`src/rtl/crc_check_serial.sv`:
```
`default_nettype none
// ============================================================================
// Module   : crc_check_serial
// Brief    : Bit-serial (MSB first) receive CRC checker; divides the codeword
//            by a per-frame latched generator and holds msg/remainder/pass flag
//            until the consumer takes them.
// Revision : 1.0 - initial release
// ============================================================================
module crc_check_serial #(
  parameter int MSG_W = 9,
  parameter int CRC_W = 3
) (
  input  logic             clk,
  input  logic             rst,
  input  logic [CRC_W:0]   genpoly,
  input  logic             in_valid,
  output logic             in_ready,
  input  logic             in_bit,
  input  logic             in_sof,
  output logic             out_valid,
  input  logic             out_ready,
  output logic [MSG_W-1:0] out_msg,
  output logic [CRC_W-1:0] out_rem,
  output logic             out_ok
);

  localparam int c_code_w = MSG_W + CRC_W;
  localparam int c_cnt_w  = $clog2(c_code_w + 1);
  localparam logic [c_cnt_w-1:0] c_msg_cnt  = c_cnt_w'(MSG_W);
  localparam logic [c_cnt_w-1:0] c_last_cnt = c_cnt_w'(c_code_w);
  localparam logic [c_cnt_w-1:0] c_cnt_one  = c_cnt_w'(1);

  typedef enum logic [1:0] {
    IDLE  = 2'd0,
    SHIFT = 2'd1,
    DONE  = 2'd2
  } state_t;

  state_t             r_state;
  state_t             w_state_next;
  logic [c_cnt_w-1:0] r_cnt;
  logic [c_cnt_w-1:0] w_cnt_base;
  logic [c_cnt_w-1:0] w_cnt_next;
  logic [CRC_W-1:0]   r_rem;
  logic [CRC_W-1:0]   w_rem_base;
  logic [CRC_W-1:0]   w_rem_shift;
  logic [CRC_W-1:0]   w_rem_next;
  logic [CRC_W-1:0]   r_poly;
  logic [CRC_W-1:0]   w_poly;
  logic [MSG_W-1:0]   r_msg;
  logic [MSG_W-1:0]   w_msg_base;
  logic [MSG_W-1:0]   w_msg_shift;
  logic [MSG_W-1:0]   w_msg_next;
  logic               r_ok;
  logic               r_in_ready;
  logic               r_out_valid;
  logic               w_xfer;
  logic               w_start;
  logic               w_last;
  logic               w_unused;

  // The x^CRC_W term of the generator is implicit, so its input bit is dropped.
  assign w_unused = genpoly[CRC_W];

  assign w_xfer  = in_valid && r_in_ready;
  assign w_start = w_xfer && ((r_state == IDLE) || in_sof);

  // A frame start behaves as if the accumulators were already cleared.
  assign w_cnt_base = w_start ? '0 : r_cnt;
  assign w_rem_base = w_start ? '0 : r_rem;
  assign w_msg_base = w_start ? '0 : r_msg;
  assign w_poly     = w_start ? genpoly[CRC_W-1:0] : r_poly;

  generate
    if (CRC_W > 1) begin : g_rem_wide
      assign w_rem_shift = {w_rem_base[CRC_W-2:0], in_bit};
    end else begin : g_rem_narrow
      assign w_rem_shift = in_bit;
    end
  endgenerate

  generate
    if (MSG_W > 1) begin : g_msg_wide
      assign w_msg_shift = {w_msg_base[MSG_W-2:0], in_bit};
    end else begin : g_msg_narrow
      assign w_msg_shift = in_bit;
    end
  endgenerate

  assign w_rem_next = w_rem_shift ^ (w_rem_base[CRC_W-1] ? w_poly : '0);
  assign w_cnt_next = w_cnt_base + c_cnt_one;
  assign w_msg_next = (w_cnt_base < c_msg_cnt) ? w_msg_shift : w_msg_base;
  assign w_last     = (w_cnt_next == c_last_cnt);

  always_comb begin
    w_state_next = r_state;
    case (r_state)
      IDLE: begin
        if (w_xfer) begin
          w_state_next = w_last ? DONE : SHIFT;
        end
      end
      SHIFT: begin
        if (w_xfer) begin
          w_state_next = w_last ? DONE : SHIFT;
        end
      end
      DONE: begin
        if (r_out_valid && out_ready) begin
          w_state_next = IDLE;
        end
      end
      default: w_state_next = IDLE;
    endcase
  end

  // Handshake flags are registered decodes of the next state, so out_ready
  // never reaches in_ready combinationally.
  always_ff @(posedge clk) begin
    if (rst) begin
      r_state     <= IDLE;
      r_in_ready  <= 1'b1;
      r_out_valid <= 1'b0;
    end else begin
      r_state     <= w_state_next;
      r_in_ready  <= (w_state_next != DONE);
      r_out_valid <= (w_state_next == DONE);
    end
  end

  always_ff @(posedge clk) begin
    if (rst) begin
      r_cnt  <= '0;
      r_rem  <= '0;
      r_msg  <= '0;
      r_poly <= '0;
      r_ok   <= 1'b1;
    end else if (w_xfer) begin
      r_cnt <= w_cnt_next;
      r_rem <= w_rem_next;
      r_msg <= w_msg_next;
      r_ok  <= (w_rem_next == '0);
      if (w_start) begin
        r_poly <= genpoly[CRC_W-1:0];
      end
    end
  end

  assign in_ready  = r_in_ready;
  assign out_valid = r_out_valid;
  assign out_msg   = r_msg;
  assign out_rem   = r_rem;
  assign out_ok    = r_ok;

endmodule
`default_nettype wire
```
`config.mk`:
```
export PLATFORM = asap7
export DESIGN_NAME = crc_check_serial
export DESIGN_NICKNAME = d
export VERILOG_FILES = /design/src/rtl/crc_check_serial.sv
export SDC_FILE = /design/constraint.sdc
export NUM_CORES = 1
export LEC_CHECK = 0
export BUFFER_PORTS_ARGS = -buffer_cell BUFx4_ASAP7_75t_R
export CORE_MARGIN = 2
export CORE_UTILIZATION = 50
export CORNER = TC
export CTS_BUF_LIST = BUFx4_ASAP7_75t_R
export DETAILED_ROUTE_END_ITERATION = 12
export PLACE_DENSITY = 0.77
export SYNTH_ARGS = -nofsm -noshare
export SYNTH_HDL_FRONTEND = slang
export SYNTH_SLANG_ARGS = --single-unit
```
`constraint.sdc`:
```
# times in ps, capacitances in fF
create_clock -name clk -period 255 [get_ports clk]
set_clock_uncertainty 5 [all_clocks]
set_input_delay 76.5 -clock clk [delete_from_list [all_inputs] [get_ports clk]]
set_output_delay 76.5 -clock clk [all_outputs]
set_load 1 [all_outputs]
```
* Word-level counts from Yosys, hierarchy flattened *
Cells that the tools add are included.

word-level totals
  register bits = 24
  logic and storage cells = 36
  output and inout bits = 15
  input port bits = 10

operators by class
  eq/ne operators = 5
  reduce and logical (&&, ||, !) cells = 9
  magnitude comparators = 1
  mux-type cells = 10
  bitwise operators = 1
  $add $sub $neg = 1

operators by type and width
  kind                   number
  $mux W9                2
  $mux W3                3
  $mux W2                3
  $add A4 B1 Y4 const B  1
  $eq A2 B2 Y1 const B   2
  $eq A4 B4 Y1 const B   1
  $lt A4 B4 Y1 const B   1
  $mux W4                1
  $pmux W2 S2            1
  $logic_and A1 B1 Y1    3
  $logic_not A3 Y1       1
  $xor A3 B3 Y3          1
  $eq A2 B1 Y1 const B   1
  $logic_not A2 Y1       1
  $ne A2 B2 Y1 const B   1
  $reduce_and A2 Y1      1
  $reduce_bool A2 Y1     1
  $reduce_or A2 Y1       1
  $logic_or A1 B1 Y1     1

* Logic depth before layout (Yosys ltp) *
Gate-level depths: netlist of run 1.

  depth after elaboration = 10
  depth in mapped cells = 7
  depth with buffers taken out = 4

* Least setup slack after synthesis of run 1 *
No wires, ideal clock.

  path kind = in2reg
  from = in in_sof
  to = reg r_msg[5] (netlist: out_msg[5])
  setup time = 20.7 ps
  path buffers = 2
  arrival = 217.0 ps
  setup slack = 12.3 ps
  data required time = 229.3 ps
  cell stages on the path = 6
  cell sequence = AO21x2 -> OA211x2 -> BUFx6f -> OR2x2 -> BUFx6f -> OAI22x1

on the way
  longest elaborated chain between the ends = 5
  elaborated cells on any way between the ends = 6
  those cells by class = order compare: 1; mux: 3; reduce/logical: 2

RTL lines
  item                     line  source
  start: declaration       19    input logic in_sof,
  $logic_or A1 B1 Y1 (*)   66    assign w_start = w_xfer && ((r_state == IDLE) || in_sof);
  $logic_and A1 B1 Y1 (*)  66
  $mux W4                  69    assign w_cnt_base = w_start ? '0 : r_cnt;
  $lt A4 B4 Y1             92    assign w_msg_next = (w_cnt_base < c_msg_cnt) ? w_msg_shift : w_msg_base;
  $mux W9 (*)              92
  end signal: assignment   141   r_msg <= w_msg_next;
  end: declaration         50    logic [MSG_W-1:0] r_msg;

Every way passes the cells marked *; elsewhere a longest branch is shown, timed or not. The select of a mux whose other input is x is not followed.
A chain may end at the register's enable or synchronous reset.

* Final worst setup path of run 1 *
  from = reg r_in_ready (netlist: in_ready)
  to = out in_ready

RTL lines
  item                      line  source
  start: declaration        55    logic r_in_ready;
  start signal: assignment  126   r_in_ready <= (w_state_next != DONE);
  end: declaration          17    output logic in_ready,

No word-level cell between the ends.

==> results of run 1 <==
## worst min path at each step
stage / from / endpoint / slack, ps / cells after the start
4_1_cts: rst / r_cnt[1] / 43 / 2
2_1_floorplan: out_msg[8] / out_msg[8] / 45 / 1
6_report: rst / r_cnt[1] / 44 / 2
3_5_place_dp: out_msg[8] / out_msg[8] / 48 / 1
3_3_place_gp: out_msg[8] / out_msg[8] / 47 / 1
5_1_grt: rst / r_cnt[1] / 43 / 2
## cell type report
cell class                 instances  area share [%]
clock buffer                       4            1.95
inverter                          22            4.67
multi-input combinational         77            39.6
sequential                        23            32.0
tap                               40            5.57
timing repair buffer              35            16.2
## worst max-delay path: stages, from the launching register on
cell	delay (ps)
DFFHQNx1_ASAP7_75t_R	60
INVx2_ASAP7_75t_R	21
BUFx4_ASAP7_75t_R	29
## through the flow
stage          util, %  cells  cell area [µm²]  total power (µW)
2_1_floorplan        -    127             16.5               134
3_3_place_gp      65.9    193             20.2               142
3_5_place_dp      65.9    193             20.2               142
4_1_cts           67.5    198             20.7               199
5_1_grt           68.4    201             20.9               204
6_report          68.4    201             20.9               198
## routing by layer
layer | global-route usage [%] | wire length, µm
M6 | 0 | 0
M3 | 7.71 | 147
M4 | 1.33 | 22
M7 | 0 | 0
M5 | 1.18 | 9
M2 | 9.49 | 128
## layout by cell type (no fill, tap or decap)
cell / n
NOR2x1_ASAP7_75t_R: 3
BUFx3_ASAP7_75t_R: 12
AND4x1_ASAP7_75t_R: 3
DFFHQNx1_ASAP7_75t_R: 23
OR2x2_ASAP7_75t_R: 4
BUFx4_ASAP7_75t_R: 27
AOI211x1_ASAP7_75t_R: 1
OA31x2_ASAP7_75t_R: 1
INVx2_ASAP7_75t_R: 1
AOI22x1_ASAP7_75t_R: 1
AO31x2_ASAP7_75t_R: 1
OA211x2_ASAP7_75t_R: 7
OR3x1_ASAP7_75t_R: 13
OAI22x1_ASAP7_75t_R: 4
INVx1_ASAP7_75t_R: 21
AND2x2_ASAP7_75t_R: 3
NAND3x1_ASAP7_75t_R: 1
AND5x1_ASAP7_75t_R: 1
XNOR2x2_ASAP7_75t_R: 1
AO21x2_ASAP7_75t_R: 1
OR4x1_ASAP7_75t_R: 1
NAND2x1_ASAP7_75t_R: 5
OA21x2_ASAP7_75t_R: 4
AO221x1_ASAP7_75t_R: 1
AND3x1_ASAP7_75t_R: 4
AO21x1_ASAP7_75t_R: 6
OAI21x1_ASAP7_75t_R: 6
AOI21x1_ASAP7_75t_R: 4
OR5x1_ASAP7_75t_R: 1
## cells by family (layout without fill, tap and decap cells)
logic type	count (synthesis)	after routing	synth area share, %
buffers and inverters	27	61	9.11
xor gates and xnor gates	1	1	0.973
and+or+nand+nor	39	39	21.8
DFF	23	23	40.7
AOI/OAI and AO/OA	37	37	27.4
## state kept, by name (all words and copies together) (netlist names)
signal,count
r_state,2
out_msg,9
in_ready,1
r_poly,3
out_ok,1
out_rem,3
r_cnt,4
## power by group through the flow
stage | sequential [µW] | clock (µW) | combinational [µW]
after floorplan | 116 | 0 | 18.2
after global placement | 117 | 0 | 25.1
after detailed placement | 117 | 0 | 25.4
after CTS | 112 | 60.9 | 25.5
after global routing | 112 | 64.9 | 26.7
final | 112 | 60.6 | 25.5
## repair_timing
item / 4_1_cts / 5_1_grt
cloned: 0 / 0
setup buffers: 1 / 3
setup endpoints to repair: 1 / 2
hold buffers: 0 / 0
==> qor.log, run 1 <==
qor: route.finalWirelength 308 µm
qor: critical_path.worstPathRequired 174 ps
qor: floorplan.fp.dieW 9.74 µm
qor: floorplan.start_util 53.9%
qor: cells_and_area.synthToLayoutAreaGrowth 27.0%
qor: yosys.synth_area_per_cell 0.130 µm²
qor: floorplan.num_rows 20
qor: critical_path.r2r_slack 22 ps
qor: timing.finalHoldWorstSlack 44.2 ps
qor: yosys.mappedNetlistArea 16.5 µm²
qor: yosys.async_flop_share 0%
qor: timing.report.final.slew_viol_count 0
qor: grt.global_route_wire_length_before_repair 528 µm
qor: timing.least_setup_slack_across_all_paths_after_layout 8.94 ps
qor: power_and_ir_drop.worst_ir_drop_vdd 5.72 mV
qor: grt.maximum_number_of_pins_on_one_net_before_global_route_repair 15
qor: cells_and_area.multi_input_area 8.28 µm²
qor: placed_design.globalplace.congestion 0.480
qor: timing.final.min_clock_period 246 ps
qor: clocking.cts_inserted_buffers 3
qor: yosys.synth_ff_type DFFHQNx1_ASAP7_75t_R
qor: critical_path.max_fanout_on_critical_path 7
qor: timing.timing.final.hold_violations 0
qor: critical_path.crit_end in_ready
qor: cells_and_area.finish.net_count 172
qor: yosys.synth.net_count 137
qor: power_and_ir_drop.p_switching 47.5 µW
qor: route.drt_pass1_iterations 2
qor: run.number_of_maximum_capacitance_constraint_violations 0
qor: critical_path.critPathKind reg -> out
qor: yosys.synth_top_cell_by_area DFFHQNx1_ASAP7_75t_R
qor: clocking.clock_path_buffers 2
qor: floorplan.io-pin-count 25
qor: grt.grt_usage 4.07%
qor: timing.layout_worst_path_cycle_share 96.5%
qor: power_and_ir_drop.cell_internal_pwr 151 µW
qor: clocking.insertion_delay 53 ps
qor: critical_path.crit_arrival 165 ps
qor: route.detailroute.via_count 1193
qor: yosys.netlist_top_cells_count 23 x DFFHQNx1_ASAP7_75t_R, 21 x INVx1_ASAP7_75t_R, 13 x OR3x1_ASAP7_75t_R
qor: floorplan.placeableCoreArea 30.6 µm²
qor: floorplan.die_outline_area 94.9 µm²
qor: timing.setup_viol_count_final 0
qor: placed_design.dp.final_hpwl 247 µm
qor: grt.global_route.overflow_total 0
qor: yosys.ys_types 30
qor: cells_and_area.share_of_cells_above_drive_strength_1 38.5%
qor: critical_path.timing.rr.end r_cnt[3]
qor: yosys.ys_seq_elements 23
qor: route.drc 0
qor: cells_and_area.num-fill-cells 162
qor: critical_path.worst-r2r-cell-count 5
qor: placed_design.port_buffers 23
qor: critical_path.timing.critical_path.from_type register
qor: power_and_ir_drop.power.leakage 0.0202 µW
qor: route.antenna_violating_nets_post_route 0
qor: critical_path.cp_capture_type output pin
qor: power_and_ir_drop.power.density_cell_area 9470 nW/µm²
qor: cells_and_area.diodes 0
qor: clocking.ctsRootBufferMaster BUFx4_ASAP7_75t_R
qor: timing.setup_repair_after_global_routing_missed_its_margin no
qor: critical_path.crit-reg2reg-launch r_state[1]
qor: route.route.detailed.vias_per_inst 5.94
qor: power_and_ir_drop.pwr-share-clk 30.6%
qor: clocking.cts_resizes 0
qor: placed_design.dp_slack -1.73 ps
qor: timing.setup_total_negative_slack 0 ps
qor: yosys.most_common_cell_in_the_netlist DFFHQNx1_ASAP7_75t_R
qor: clocking.htree_levels 1
qor: clocking.tritoncts built
qor: floorplan.dieHeight 9.74 µm
qor: yosys.top_cell_type_s_share_of_synthesized_area 40.7%
qor: power_and_ir_drop.seqPwrFrac 56.6%
qor: critical_path.setup.worst_path.start in_ready
qor: yosys.synth.yosys.warnings 1
qor: timing.timing_worst_slew_pin_value 78.8 ps
qor: timing.clock.fmax 4060 MHz
qor: clocking.clkSinkCount 23
qor: power_and_ir_drop.pwr-share-comb 12.8%
qor: status.status complete, no violations
qor: route.drt_iter0_markers 11
qor: yosys.netlist_instances 127
qor: worst_hold_path.hold_path.class in -> reg
qor: timing.slew_headroom 75.4%
qor: yosys.synth.area.top_cells DFFHQNx1_ASAP7_75t_R 41%, OR3x1_ASAP7_75t_R 6.9%, INVx1_ASAP7_75t_R 5.6%, OA211x2_ASAP7_75t_R 5.0%, OAI21x1_ASAP7_75t_R 4.2%
qor: clocking.worst_setup_hold_path_clk_slew 25 ps
qor: grt.first_global_vias 1165
qor: power_and_ir_drop.switching_share 24.0%
qor: route.wire_per_inst 1.53 µm
qor: yosys.synth_sequential_area_ratio 40.7%
qor: cells_and_area.sequential_cell_area 6.71 µm²
Note: power is estimated with default switching activity, not from simulation.
==> run 2: changes to the inputs <==
Clock period 255 ps to 310 ps, I/O delays scaled along.
==> run 2 against run 1 <==
  * Clock-buffer cell count down 1
  * Via count down 4.2%
  * Critical path depth unchanged
  * Worst hold slack better by 3.5 ps
  * Routed wire length down 4.9%
  * Total power down 21%
  * Sequential power down 18%
  * Die area unchanged
  * Flip-flop and latch count unchanged
  * First-iteration DRC count up 140%
  * Combinational power down 26%
==> qor.log, run 2 (synthesized netlist as in run 1, its figures left out) <==
qor: critical_path.setup.worst_path.start in_ready
qor: critical_path.cp_capture_type output pin
qor: cells_and_area.largest_register_ff_count 9 [unchanged]
qor: clocking.htree_levels 1 [unchanged]
qor: route.antenna_violating_nets_post_route 0 [unchanged]
qor: clocking.worst_setup_hold_path_clk_slew 25 ps [about the same]
qor: placed_design.dp_slack 25.7 ps [+27.5 ps]
qor: route.finalWirelength 293 µm [-4.9%]
qor: placed_design.port_buffers 23 [unchanged]
qor: grt.gr-usage-m4 1.33% [unchanged]
qor: route.drc 0 [unchanged]
qor: power_and_ir_drop.switching_share 24.9% [+0.89 points]
qor: route.drt_iter0_markers 26 [+15]
qor: route.wire_per_inst 1.55 µm [+1.2%]
qor: route.detailroute.via_count 1143 [-4.2%]
qor: cells_and_area.multi_input_area 8.28 µm² [unchanged]
qor: critical_path.max_fanout_on_critical_path 8 [+1]
qor: timing.timing_worst_slew_pin_value 77.9 ps [-0.994 ps]
qor: worst_hold_path.hold_path.class reg -> reg
qor: grt.grt_usage 3.89% [-0.18 points]
qor: timing.clock.fmax 3500 MHz
qor: floorplan.dieHeight 9.74 µm [unchanged]
qor: grt.maximum_number_of_pins_on_one_net_before_global_route_repair 15 [unchanged]
qor: cells_and_area.sequential_cell_area 6.71 µm² [unchanged]
qor: cells_and_area.final_cell_mix 26 x BUFx4_ASAP7_75t_R, 23 x DFFHQNx1_ASAP7_75t_R, 21 x INVx1_ASAP7_75t_R
qor: critical_path.critPathKind reg -> out
qor: floorplan.num_rows 20 [unchanged]
qor: timing.slew_headroom 75.7% [+0.31 points]
qor: critical_path.critPathMaxStageDelay 73 ps [+13 ps]
qor: cells_and_area.synthToLayoutAreaGrowth 20.3%
qor: cells_and_area.share_of_cells_above_drive_strength_1 33.6% [-5.0 points]
qor: cells_and_area.finish.net_count 160 [-7.0%]
qor: clocking.cts_inserted_buffers 3 [unchanged]
qor: power_and_ir_drop.cell_internal_pwr 118 µW [-22%]
qor: critical_path.crit-reg2reg-launch r_state[1]
qor: timing.setup_viol_count_final 0 [unchanged]
qor: clocking.cts_resizes 0 [unchanged]
qor: power_and_ir_drop.power.leakage 0.0181 µW [-10%]
qor: cells_and_area.finished_core_util 64.8% [-3.6 points]
qor: power_and_ir_drop.pwr-share-comb 12.1% [-0.7 points]
qor: route.drt_pass1_iterations 3 [+1]
qor: cells_and_area.most_frequent_standard_cell_in_the_layout_excluding_fill_and_tap_cells BUFx4_ASAP7_75t_R
qor: status.status complete, no violations
qor: grt.global_route_wire_length_before_repair 498 µm [-5.7%]
qor: run.number_of_maximum_capacitance_constraint_violations 0 [unchanged]
qor: clocking.insertion_delay 53 ps [about the same]
qor: route.route.detailed.vias_per_inst 6.05 [+1.9%]
qor: clocking.ctsRootBufferMaster BUFx4_ASAP7_75t_R
qor: power_and_ir_drop.power.density_cell_area 7890 nW/µm² [-17%]
qor: clocking.hold_buffers 0 [unchanged]
qor: critical_path.crit_arrival 188 ps [+23 ps]
qor: floorplan.placeableCoreArea 30.6 µm² [unchanged]
qor: clocking.clock_path_buffers 2 [unchanged]
qor: critical_path.critPathSlowestCell DFFHQNx1_ASAP7_75t_R
qor: power_and_ir_drop.worst_ir_drop_vdd 4.65 mV [-19%]
qor: grt.global_route.overflow_total 0 [unchanged]
qor: floorplan.start_util 53.9% [unchanged]
qor: placed_design.dp.final_hpwl 239 µm [-3.4%]
qor: grt.globalRoutem2Util 9.12% [-0.37 points]
qor: floorplan.die_outline_area 94.9 µm² [unchanged]
qor: clocking.tritoncts built
qor: grt.globalRoute.busiestLayer M2
qor: power_and_ir_drop.p_switching 38.9 µW [-18%]
qor: timing.report.final.slew_viol_count 0 [unchanged]
qor: critical_path.worstPathRequired 212 ps [+39 ps]
qor: floorplan.fp.dieW 9.74 µm [unchanged]
qor: placed_design.dp.cells 185 [-4.1%]
qor: cells_and_area.diodes 0 [unchanged]
qor: placed_design.globalplace.congestion 0.493 [+2.7%]
qor: timing.timing.final.hold_violations 0 [unchanged]
qor: grt.grt_use_m3 7.17% [-0.53 points]
qor: floorplan.io-pin-count 25 [unchanged]
qor: cells_and_area.num-fill-cells 176 [+8.6%]
qor: timing.final.min_clock_period 286 ps
qor: cells_and_area.layoutNonFillerInstCount 189 [-6.0%]
qor: power_and_ir_drop.seqPwrFrac 59.0% [+2.4 points]
qor: grt.first_global_vias 1081 [-7.2%]
qor: timing.least_setup_slack_across_all_paths_after_layout 24.0 ps [+15.1 ps]
qor: timing.setup_total_negative_slack 0 ps [unchanged]
qor: critical_path.timing.critical_path.from_type register
qor: clocking.cts_post_setup_buffers_inserted 0 [-1]
qor: timing.setup_repair_after_global_routing_missed_its_margin no
qor: power_and_ir_drop.pwr-share-clk 28.9% [-1.7 points]
qor: worst_hold_path.worstHoldStart out_msg[8]
qor: clocking.clkSinkCount 23 [unchanged]
qor: critical_path.worstPathCellList INVx2 -> BUFx4
qor: timing.layout_worst_path_cycle_share 92.2%
run 2: cell count changes in the layout (fill, tap and decap cells not counted):
| cell | change |
|---|---|
| BUFx3_ASAP7_75t_R | -12 |
| BUFx4_ASAP7_75t_R | -1 |
| INVx2_ASAP7_75t_R | +1 |
run 2: cell type report:
class,count,area share [%]
well taps,40,5.88
clock inverters,1,0.294
clock buffers,3,1.54
flip-flops and latches,23,33.8
multi-input cells,77,41.7
inverters,22,4.92
repair buffers,23,11.8
run 2: power groups by stage:
stage                     Sequential (µW)  Combinational (µW)  Clock (µW)
final                                92.3                18.9        45.3
after global routing                 92.5                20.0        48.7
after CTS                            92.3                19.1        46.3
after detailed placement             96.0                19.0           0
after global placement               95.9                18.8           0
after floorplan                      95.2                15.0           0
run 2: path summary, 6_finish.rpt:
| check | to | slack [ps] | cells past startpoint |
|---|---|---|---|
| worst max-delay path | in_ready | 24 | 2 |
| worst min-delay path | out_msg[8] | 48 | 1 |
| worst max register to register | r_cnt[3] | 68 | 4 |
| worst min register to register | out_msg[8] | 48 | 1 |
run 2: critical path: cells and delay by family, from the launching register on:
kind                   cells  cell delay (ps)
buffers and inverters      2               61
DFF                        1               73
run 2: layer usage:
| layer | share of wire, % | routed length (µm) |
|---|---|---|
| M2 | 44 | 130 |
| M3 | 46 | 136 |
| M4 | 5.8 | 17 |
| M5 | 3.4 | 10 |
| M6 | 0 | 0 |
| M7 | 0 | 0 |
run 2: through the flow:
stage | hold slack (ps) | cell area, µm² | total power [µW]
2_1_floorplan | 45.4 | 16.5 | 110
3_3_place_gp | 47.4 | 19.5 | 115
3_5_place_dp | 48.7 | 19.5 | 115
4_1_cts | 48.5 | 19.8 | 158
5_1_grt | 50.9 | 19.8 | 161
6_report | 47.7 | 19.8 | 157
